--- src/rtl/ysyx_22040895_csr_file.sv ---
// Machine-mode CSR file.
//
// Implements mstatus, mtvec, mscratch, mepc, mcause, mcycle and minstret.
// All of them are 64 bits wide, and mtvec and mepc always hold a
// 4-byte-aligned value because only direct mode is supported.
//
// Ports:
//   clk, rst            - clock and synchronous active-high reset
//   privileged_op_i     - 001 ecall, 010 mret, 011 csrrs, 100 csrrw, else none
//   csr_addr_i          - address for the generic read/write port
//   csr_wen_i           - generic write enable, honoured only for 011/100
//   csrwdata_i          - generic write data, already combined by the core
//   csrrdata_o          - generic read data, 0 for unimplemented addresses
//   wdata_mepc_i        - trap PC, captured on ecall
//   wdata_mcause_i      - trap cause, captured on ecall
//   wdata_mstatus_i     - restored mstatus, captured on mret
//   rdata_*_o           - direct combinational views of the trap CSRs
//   instret_i           - one pulse per retired instruction
//   illegal_csr_o       - csrrs/csrrw aimed at an unimplemented address
//
// Reads are combinational from the current register state, so a read in the
// same cycle as a write returns the old value. There is no handshake: every
// input is sampled on each rising edge and takes effect at that edge.
module ysyx_22040895_csr_file #(
  parameter logic [63:0] MSTATUS_RST = 64'h0000_000a_0000_1800,
  parameter logic [63:0] MTVEC_RST   = 64'h0
) (
  input  logic        clk,
  input  logic        rst,
  input  logic [2:0]  privileged_op_i,
  input  logic [11:0] csr_addr_i,
  input  logic        csr_wen_i,
  input  logic [63:0] csrwdata_i,
  output logic [63:0] csrrdata_o,
  input  logic [63:0] wdata_mepc_i,
  input  logic [63:0] wdata_mcause_i,
  input  logic [63:0] wdata_mstatus_i,
  output logic [63:0] rdata_mepc_o,
  output logic [63:0] rdata_mcause_o,
  output logic [63:0] rdata_mtvec_o,
  output logic [63:0] rdata_mstatus_o,
  input  logic        instret_i,
  output logic        illegal_csr_o
);

  localparam logic [2:0] OP_ECALL = 3'b001;
  localparam logic [2:0] OP_MRET  = 3'b010;
  localparam logic [2:0] OP_CSRRS = 3'b011;
  localparam logic [2:0] OP_CSRRW = 3'b100;

  localparam logic [11:0] A_MSTATUS  = 12'h300;
  localparam logic [11:0] A_MTVEC    = 12'h305;
  localparam logic [11:0] A_MSCRATCH = 12'h340;
  localparam logic [11:0] A_MEPC     = 12'h341;
  localparam logic [11:0] A_MCAUSE   = 12'h342;
  localparam logic [11:0] A_MCYCLE   = 12'hB00;
  localparam logic [11:0] A_MINSTRET = 12'hB02;

  logic [63:0] mstatus, mtvec, mscratch, mepc, mcause, mcycle, minstret;
  logic        csr_op;
  logic        gen_wr;
  logic        implemented;
  logic [63:0] rdata;
  logic [63:0] mstatus_trap;

  assign csr_op = (privileged_op_i == OP_CSRRS) || (privileged_op_i == OP_CSRRW);
  assign gen_wr = csr_op && csr_wen_i;

  // Address decode and read mux. An unimplemented address reads as zero.
  always_comb begin
    rdata       = 64'h0;
    implemented = 1'b1;
    case (csr_addr_i)
      A_MSTATUS:  rdata = mstatus;
      A_MTVEC:    rdata = mtvec;
      A_MSCRATCH: rdata = mscratch;
      A_MEPC:     rdata = mepc;
      A_MCAUSE:   rdata = mcause;
      A_MCYCLE:   rdata = mcycle;
      A_MINSTRET: rdata = minstret;
      default:    implemented = 1'b0;
    endcase
  end

  // mstatus on trap entry: MPIE takes MIE, MIE is cleared, MPP becomes M-mode.
  always_comb begin
    mstatus_trap        = mstatus;
    mstatus_trap[7]     = mstatus[3];
    mstatus_trap[3]     = 1'b0;
    mstatus_trap[12:11] = 2'b11;
  end

  assign csrrdata_o      = rdata;
  assign illegal_csr_o   = csr_op && !implemented;
  assign rdata_mepc_o    = mepc;
  assign rdata_mcause_o  = mcause;
  assign rdata_mtvec_o   = mtvec;
  assign rdata_mstatus_o = mstatus;

  always_ff @(posedge clk) begin
    if (rst) begin
      mstatus  <= MSTATUS_RST;
      mtvec    <= MTVEC_RST;
      mscratch <= 64'h0;
      mepc     <= 64'h0;
      mcause   <= 64'h0;
      mcycle   <= 64'h0;
      minstret <= 64'h0;
    end else begin
      // Counters advance by default. A software write later in this block
      // overrides the increment.
      mcycle <= mcycle + 64'd1;
      if (instret_i) minstret <= minstret + 64'd1;

      // The op codes are mutually exclusive, so trap updates and generic
      // writes never target a register in the same cycle.
      case (privileged_op_i)
        OP_ECALL: begin
          mepc    <= {wdata_mepc_i[63:2], 2'b00};
          mcause  <= wdata_mcause_i;
          mstatus <= mstatus_trap;
        end
        OP_MRET: mstatus <= wdata_mstatus_i;
        default: begin
          if (gen_wr) begin
            case (csr_addr_i)
              A_MSTATUS:  mstatus  <= csrwdata_i;
              A_MTVEC:    mtvec    <= {csrwdata_i[63:2], 2'b00};
              A_MSCRATCH: mscratch <= csrwdata_i;
              A_MEPC:     mepc     <= {csrwdata_i[63:2], 2'b00};
              A_MCAUSE:   mcause   <= csrwdata_i;
              A_MCYCLE:   mcycle   <= csrwdata_i;
              A_MINSTRET: minstret <= csrwdata_i;
              default: ;
            endcase
          end
        end
      endcase
    end
  end

endmodule

--- config.mk ---
export PLATFORM = asap7
export DESIGN_NAME = ysyx_22040895_csr_file
export DESIGN_NICKNAME = d
export VERILOG_FILES = /design/src/rtl/ysyx_22040895_csr_file.sv
export SDC_FILE = /design/constraint.sdc
export NUM_CORES = 1
export LEC_CHECK = 0
export BUFFER_PORTS_ARGS = -buffer_cell BUFx2_ASAP7_75t_R
export CORE_MARGIN = 1.2
export CORE_UTILIZATION = 57
export CORNER = BC
export DETAILED_ROUTE_END_ITERATION = 7
export HOLD_SLACK_MARGIN = 6.0
export PLACE_DENSITY = 0.83
export SYNTH_ARGS = -nofsm -noshare
export SYNTH_HDL_FRONTEND = slang
export SYNTH_SLANG_ARGS = --single-unit
--- constraint.sdc ---
# times in ps, capacitances in fF
create_clock -name clk -period 379 [get_ports clk]
set_input_delay 75.8 -clock clk [delete_from_list [all_inputs] [get_ports clk]]
set_output_delay 75.8 -clock clk [all_outputs]
set_load 0.5 [all_outputs]
==> results of run 1 <==
-- through the flow --
stage / power [W] / hold WS, ps / instance area (um2) / TNS, ps
detailed placement: 0.00227 / 50.2 / 411 / -704
CTS: 0.00358 / 12.5 / 424 / -23.6
global placement: 0.00226 / 49.6 / 411 / -599
floorplan: 0.00211 / 47.0 / 369 / 0
global route: 0.00364 / 8.53 / 429 / -366
finish: 0.00359 / 13.1 / 429 / -332
-- routing by layer --
| metal | GRT usage | vias up | wire length (um) |
|---|---|---|---|
| M7 | 0.000868 | - | 0 |
| M4 | 0.0650 | 558 | 2320 |
| M5 | 0.0389 | 8 | 526 |
| M6 | 0 | 0 | 0 |
| M3 | 0.360 | 3977 | 5860 |
| M2 | 0.417 | 18128 | 3900 |
| M1 | - | 11737 | - |
-- final timing paths --
path         slack [ps]                                to  cells after the start                   from
min reg2reg          52             mcycle[60]$_SDFF_PP0_                      2  mcycle[60]$_SDFF_PP0_
max                 -14                    csrrdata_o[31]                     10          csr_addr_i[7]
max reg2reg          57             mcycle[49]$_SDFF_PP0_                      7   mcycle[0]$_SDFF_PP0_
min                  13  rdata_mstatus_o[11]$_SDFFE_PP1P_                      3    wdata_mstatus_i[11]
-- worst max-delay path: stages --
cell and delay (ps):
BUFx6f 9, OR4x1 34, OR4x1 32, OR5x2 38, BUFx6f 19, BUFx12f 16, OA222x2 27, OA211x2 29
INVx2 7, BUFx3 12
-- cells in the mapped netlist, types with 2 or more instances --
library cell  number
DFFHQNx1         444
INVx1            352
OA21x2           272
BUFx2            271
AO21x1           229
OA211x2          212
AND3x1           210
NAND2x1          170
OR3x1            135
AND2x2           108
OA222x2           98
OR4x1             94
OAI21x1           44
OAI22x1           44
XOR2x2            39
OR2x2             38
AO221x1           36
OR5x1             36
AO22x1            34
NOR2x1            22
AO32x1            18
OA22x2            16
AOI21x1           14
AND4x1             9
XNOR2x2            9
NOR3x1             8
AND5x1             6
BUFx3              6
AOI211x1           4
BUFx6f             3
NAND3x1            2
-- final cells by class --
class                           instances  area [um2]  share of cell area
Inverter                              352        15.9              0.0371
Multi-Input combinational cell       1910         203               0.475
Timing Repair Buffer                  737        62.5               0.146
Clock buffer                           36        9.40              0.0219
Sequential cell                       444         129               0.302
Tie cell                                4       0.175            0.000408
Clock inverter                          7       0.962             0.00224
Tap cell                              233        6.79              0.0159
-- report_power, final --
group / internal (W) / total [W] / switching [W]
Clock: 0.000709 / 0.00138 / 0.000670
Sequential: 0.00181 / 0.00184 / 0.0000282
Combinational: 0.000187 / 0.000379 / 0.000191
-- flip-flops by register name, indices dropped and copies added (netlist names) --
register	count
rdata_mcause_o	64
rdata_mtvec_o	62
mscratch	64
minstret	64
rdata_mepc_o	62
rdata_mstatus_o	64
mcycle	64
-- cells by family (layout without fill, tap and decap cells) --
group / count (synthesis) / after routing / synth area share
compound gates: 1024 / 1024 / 0.321
xor+xnor: 48 / 48 / 0.0209
buf+inv: 632 / 1132 / 0.0980
flops: 444 / 444 / 0.351
other cells: 1 / 4 / 0.000119
simple gates: 838 / 838 / 0.208
-- what timing repair did --
action / in CTS / in global routing
cloned: 2 / 9
gates resized for setup: 47 / 112
pin swaps: 23 / 54
endpoints found under the setup margin: 55 / 51
setup buffers: 11 / 9
==> out/results.ini, run 1 <==
[floorplan]
floorplan.initialDensity = 0.578
die_w_um = 27.8
core_area_um2 = 637
die_area_um2 = 774
top_level_ports = 596
placementRows = 93
die_y_um = 27.8

[global_route]
grt_pass1_vias = 30133
grt_max_degree = 108
grt_use_total = 0.180
grt_pass1_wl_um = 17700
grt_overflow = 0

[layout]
layout_common_cells = BUFx2, DFFHQNx1, INVx1, OA21x2, AO21x1
fillers = 3163
diodes = 0
fin_util = 0.673
drive_gt1_frac = 0.464
synthToLayoutAreaGrowth_pct = 16.3
final_cells = 3723
final_common_cell = BUFx2
nets = 3748

[clock_network]
cts_buffers = 24
cts_htree_levels = 1
cts_hold_buffers = 0
tritoncts = built
clk_pin_slew_ps = 17
root_buffer = BUFx8
clock_sink_count = 444
clk_path_buf_depth = 3
clock_latency_ps = 78

[flow_run]
maxCapViolCount = 0

[critical_path]
crit_path_end_kind = output port
worstSetupPathType = input pin to output port
critPathArrivalTime_ps = 317
path_max_fanout = 11
crit_required_ps = 303
crit_path_start_kind = input pin

[sta]
min_period_over_period = 1.04
period_needed_ps = 393
fmax_mhz = 2540
setup_viol = 49
fin_ws_ps = -14.1
tightestPinTransition_ps = 294
skew_ps = 10.8
slew_headroom = 0.0822
drv_slew = 0
rsz0062_at_grt = yes
hold_violations = 0

[outcome]
failed_checks = negative setup slack
status = finished with violations

[detailed_routing]
first_pass_iters = 4
post_drt_wl_per_cell_um = 3.39
route.antenna.remaining_nets = 0
routed-via-count = 34408
drc = 0
drt_wl_total_um = 12600
first_iter_violations = 1031
avgViaCountPerCell = 9.24

[synth]
syn_area_um2 = 368
avgSynthCellArea_um2 = 0.123
synthDistinctLibCells = 35
yosysTopAreaCellShare = 0.351
synth_top_area_cell = DFFHQNx1
synthFlopType = DFFHQNx1
async_flop_share = 0
yosysWarningCount = 1
ys_ff_latch = 444
synth_area_leaders = DFFHQNx1, OA21x2, OA211x2, AO21x1, BUFx2
synth_seq_area_share = 0.351
syn-instance-count = 2987

[power]
leakage_nw = 310
ir_worst_vdd_uv = 5140
power.density_nw_per_um2 = 8390

[place]
globalplace.congestion = 0.618
io_buffers = 589
detailed_place_hpwl_um = 8860
numPlacedInstances = 3650
pre_cts_ws_ps = -25.1

[hold_path]
hold_path.class = input pin to flip-flop

Note: power is estimated with default switching activity, not from simulation.
==> run 2: changes to the inputs <==
Settings changed: SKIP_CTS_REPAIR_TIMING set to 1.
==> run 2 against run 1 <==
  * The run still ends with negative setup slack unresolved
  * Clock skew rose by 0.21 ps
  * Sequential share of layout area is 0.083 points higher
  * Clock-buffer cell count did not move
  * Flip-flop and latch count stayed put
  * Global-route usage fell by 0.14 points
  * Routed wire length is 1.3% lower
  * Non-clock buffer count fell by 1
  * Cell area shrank 0.28%
  * Sequential power about the same
  * Final cell count about the same
  * Setup slack lost 2.3 ps
  * Worst hold slack lost 0.85 ps
  * Critical endpoint is now csrrdata_o[61]
  * Largest power group unchanged
==> out/results.ini, run 2 (synthesized netlist as in run 1, its figures left out) <==
[critical_path]
crit_required_ps = 303
crit_path_start_kind = input pin
critPathArrivalTime_ps = 320
worst_path_max_delay_cell = OR5x2
crit_path_max_incr_delay_ps = 39
crit_chain = BUFx6f, OR4x1, OR4x2, OR5x2, BUFx6f, BUFx12f, BUFx6f, OA222x2, OA211x2, INVx1, BUFx3
crit_path_end_kind = output port
reg2regPathDepth = 6
worstSetupPathType = input pin to output port
path_max_fanout = 6
path_common_cell = BUFx6f

[global_route]
grt_overflow = 0
grt_pass1_wl_um = 17600
grt_use_total = 0.179
grt_pass1_vias = 30089
grt_max_degree = 108

[hold_path]
holdPathStages = 3
hold_path.class = input pin to flip-flop

[power]
leakage_nw = 307
power.density_nw_per_um2 = 8410
ir_worst_vdd_uv = 5160
p_total_w = 0.00359

[detailed_routing]
drt_wl_total_um = 12400
drc = 0
first_iter_violations = 923
post_drt_wl_per_cell_um = 3.34
route.antenna.remaining_nets = 0
first_pass_iters = 5
routed-via-count = 34205
avgViaCountPerCell = 9.19

[layout]
nets = 3747
drive_gt1_frac = 0.462
final_common_cell = BUFx2
diodes = 0
layout_common_cells = BUFx2, DFFHQNx1, INVx1, OA21x2, AO21x1
synthToLayoutAreaGrowth_pct = 16.0

[floorplan]
top_level_ports = 596
core_area_um2 = 637
placementRows = 93
die_area_um2 = 774
die_w_um = 27.8
die_y_um = 27.8
floorplan.initialDensity = 0.578

[clock_network]
cts_htree_levels = 1
tritoncts = built
clock_sink_count = 444
clk_pin_slew_ps = 19
cts_buffers = 24
clock_latency_ps = 78
clk_path_buf_depth = 3
root_buffer = BUFx8

[sta]
fmax_mhz = 2530
fin_ws_ps = -16.5
setup_viol = 51
min_period_over_period = 1.04
slew_headroom = 0.212
rsz0062_at_grt = yes
drv_slew = 0
skew_ps = 11.1
tightestPinTransition_ps = 252
hold_violations = 0
period_needed_ps = 395

[flow_run]
maxCapViolCount = 0

[outcome]
status = finished with violations
failed_checks = negative setup slack

[place]
globalplace.congestion = 0.618
io_buffers = 589
pre_cts_ws_ps = -25.1
detailed_place_hpwl_um = 8860

==> run 2: cell types whose count changed in the layout (fill, tap and decap cells not counted), moves of 2 or more <==
cell	before	now
OR2x2	34	36
INVx1	318	324
BUFx6f	53	48
INVx2	33	27
BUFx12f	15	13
OR2x6	2	0
BUFx2	545	562
BUFx4f	9	7
BUFx3	121	111
==> run 2: final timing paths <==
| path | end | slack, ps | startpoint |
|---|---|---|---|
| max reg2reg | mcycle[60]$_SDFF_PP0_ | 54 | mcycle[0]$_SDFF_PP0_ |
| max | csrrdata_o[61] | -16 | csr_addr_i[10] |
| min | rdata_mstatus_o[11]$_SDFFE_PP1P_ | 12 | wdata_mstatus_i[11] |
| min reg2reg | mcycle[60]$_SDFF_PP0_ | 51 | mcycle[60]$_SDFF_PP0_ |
==> run 2: stage by stage <==
step           hold slack, ps  instances  TNS (ps)   util  cell area [um2]
2_1_floorplan            47.0       2990         0      -              369
3_5_place_dp             50.2       3650      -704  0.644              411
3_3_place_gp             49.6       3650      -599  0.644              411
6_report                 12.3       3722      -455  0.671              427
5_1_grt                  8.53       3722      -507  0.671              427
4_1_cts                  12.5       3693      -733  0.661              421
==> run 2: power by group <==
part | switching [W] | internal, W
logic | 0.000191 | 0.000188
clock network | 0.000670 | 0.000709
registers | 0.0000281 | 0.00181
total | 0.000889 | 0.00271
==> run 2: critical path: cells and delay by family <==
kind                   cells  cell delay, ps
AND/OR/NAND/NOR            3             111
buffers and inverters      6              78
AO/OA/AOI/OAI              2              49
==> run 2: routing by layer <==
metal  global-route usage  vias up  routed length [um]  share of wire
M6                      0        0                   4        0.00032
M7               0.000145        -                   0              0
M5                 0.0398       12                 561          0.045
M3                  0.356     3898                5770           0.46
M1                      -    11735                   -              -
M4                 0.0664      566                2270           0.18
M2                  0.413    17994                3840           0.31
==> run 2: final cells by class <==
cell class	count	area, um2
clock buffers	36	9.40
clock inverters	7	0.962
fillers	3176	210
inverters	352	15.8
multi-input cells	1910	203
flip-flops and latches	444	129
well taps	233	6.79
tie cells	4	0.175
repair buffers	736	61.6
==> run 3: changes to the inputs <==
Clock period 379 ps to 390 ps, I/O delays scaled along.
==> run 3 against run 2 <==
  * The flow still finishes with violations (negative setup slack)
  * Die area did not move
  * Clock-buffer cell count did not move
  * Critical path depth fell by 1
  * Global-route usage fell by 0.087 points
  * First-iteration DRC count rose by 18%
  * Total power fell by 3.4%
  * Clock skew rose by 2.7 ps
  * Setup slack improved by 10 ps
  * Sequential share of layout area rose by 0.10 points
  * Worst hold slack improved by 5.0 ps
==> out/results.ini, run 3 (synthesized netlist as in run 1, its figures left out) <==
[layout]
layout_common_cells = BUFx2, DFFHQNx1, INVx1, OA21x2, AO21x1
final_common_cell = BUFx2
synthToLayoutAreaGrowth_pct = 15.6
diodes = 0
fin_util = 0.668
fillers = 3197
drive_gt1_frac = 0.462
nets = 3737
final_cells = 3712

[power]
power_frac_clock = 0.379
switchingPower_w = 0.000856
power_frac_comb = 0.106
seqPwrFrac = 0.515
p_total_w = 0.00347
power.density_nw_per_um2 = 8150
intPower_w = 0.00261
switching_share = 0.247
leakage_nw = 305
ir_worst_vdd_uv = 4950

[place]
pre_cts_ws_ps = -12.5
detailed_place_hpwl_um = 8910
numPlacedInstances = 3650
globalplace.congestion = 0.617
io_buffers = 589

[critical_path]
reg2regPathDepth = 6
worstSetupPathType = input pin to output port
regToRegStartpoint = mcycle[0]$_SDFF_PP0_
path_max_fanout = 8
reg2reg_setup_slack_ps = 39
crit_path_start_kind = input pin
crit_required_ps = 312
crit_path_end_kind = output port
r2r-end = mcycle[60]$_SDFF_PP0_
critPathArrivalTime_ps = 318

[hold_path]
holdPathEnd = rdata_mstatus_o[11]$_SDFFE_PP1P_
worstHoldStart = wdata_mstatus_i[11]
holdPathStages = 3
hold_path.class = input pin to flip-flop

[floorplan]
top_level_ports = 596
placementRows = 93
core_area_um2 = 637
die_y_um = 27.8
die_w_um = 27.8
die_area_um2 = 774
floorplan.initialDensity = 0.578

[detailed_routing]
wl_m2_um = 3830
drc = 0
drt_wl_total_um = 12400
wl_m3_um = 5780
first_pass_iters = 4
first_iter_violations = 1092
route.antenna.remaining_nets = 0
avgViaCountPerCell = 9.16
m4_length_um = 2210
routed-via-count = 33992
post_drt_wl_per_cell_um = 3.34

[sta]
fin_ws_ps = -6.32
rsz0062_at_grt = yes
min_period_over_period = 1.02
hold_violations = 0
fmax_mhz = 2520
slew_headroom = 0.0391
skew_ps = 13.7
setup_viol = 32
period_needed_ps = 396
tns_ps = -91.0
tightestPinTransition_ps = 307
drv_slew = 0

[outcome]
failed_checks = negative setup slack
status = finished with violations

[clock_network]
clock_sink_count = 444
root_buffer = BUFx8
cts_htree_levels = 1
cts_buffers = 24
clk_path_buf_depth = 3
clock_latency_ps = 80
tritoncts = built
clk_pin_slew_ps = 16

[global_route]
grt_pass1_wl_um = 17500
grt_use_total = 0.178
grt_pass1_vias = 30182
grt_max_degree = 127
grt_overflow = 0

[flow_run]
maxCapViolCount = 0

[run 3: cell types whose count changed in the layout (fill, tap and decap cells not counted), sizes merged]
cell | before | now
INV | 358 | 359
CKINVDC | 1 | 0
BUF | 772 | 762
[run 3: metal layers]
layer,track usage,vias to the layer above
M1,-,11715
M2,0.407,17864
M3,0.360,3859
M4,0.0610,546
M5,0.0426,6
M6,0,2
M7,0,-
[run 3: worst max-delay path by stage]
| stage | startpoint | end | slack [ps] | depth (start not counted) |
|---|---|---|---|---|
| 2_1_floorplan | csr_addr_i[7] | csrrdata_o[57] | 25 | 8 |
| 3_3_place_gp | csr_addr_i[7] | csrrdata_o[14] | -11 | 11 |
| 3_5_place_dp | csr_addr_i[7] | csrrdata_o[14] | -13 | 11 |
| 4_1_cts | csr_addr_i[7] | csrrdata_o[14] | -13 | 11 |
| 5_1_grt | csr_addr_i[10] | csrrdata_o[28] | -11 | 10 |
| 6_report | csr_addr_i[10] | csrrdata_o[53] | -6 | 10 |
[run 3: critical path, stage by stage]
cell and delay, ps:
BUFx6f 9, OR4x1 34, OR4x1 31, OR5x2 56, BUFx6f 22, BUFx12f 15
OA222x2 23, OA211x2 26, INVx2 7, BUFx3 12
[run 3: layout make-up]
| cell class | count | area, um2 | area share |
|---|---|---|---|
| Clock buffer | 36 | 9.29 | 0.0218 |
| Clock inverter | 7 | 0.612 | 0.00144 |
| Inverter | 352 | 15.9 | 0.0373 |
| Multi-Input combinational cell | 1910 | 203 | 0.477 |
| Sequential cell | 444 | 129 | 0.304 |
| Tap cell | 233 | 6.79 | 0.0159 |
| Tie cell | 4 | 0.175 | 0.000411 |
| Timing Repair Buffer | 726 | 60.4 | 0.142 |
[run 3: power by group through the flow]
stage | registers, W | logic (W) | clock network (W)
2_1_floorplan | 0.00184 | 0.000211 | 0
3_3_place_gp | 0.00184 | 0.000354 | 0
3_5_place_dp | 0.00185 | 0.000358 | 0
4_1_cts | 0.00179 | 0.000360 | 0.00131
5_1_grt | 0.00179 | 0.000378 | 0.00135
6_report | 0.00179 | 0.000368 | 0.00132
[run 3: metrics by stage]
stage	area, um2	hold WS, ps
after floorplan	369	47.0
after global placement	410	49.1
after detailed placement	410	48.9
after CTS	420	14.3
after global routing	426	15.3
final	426	17.3
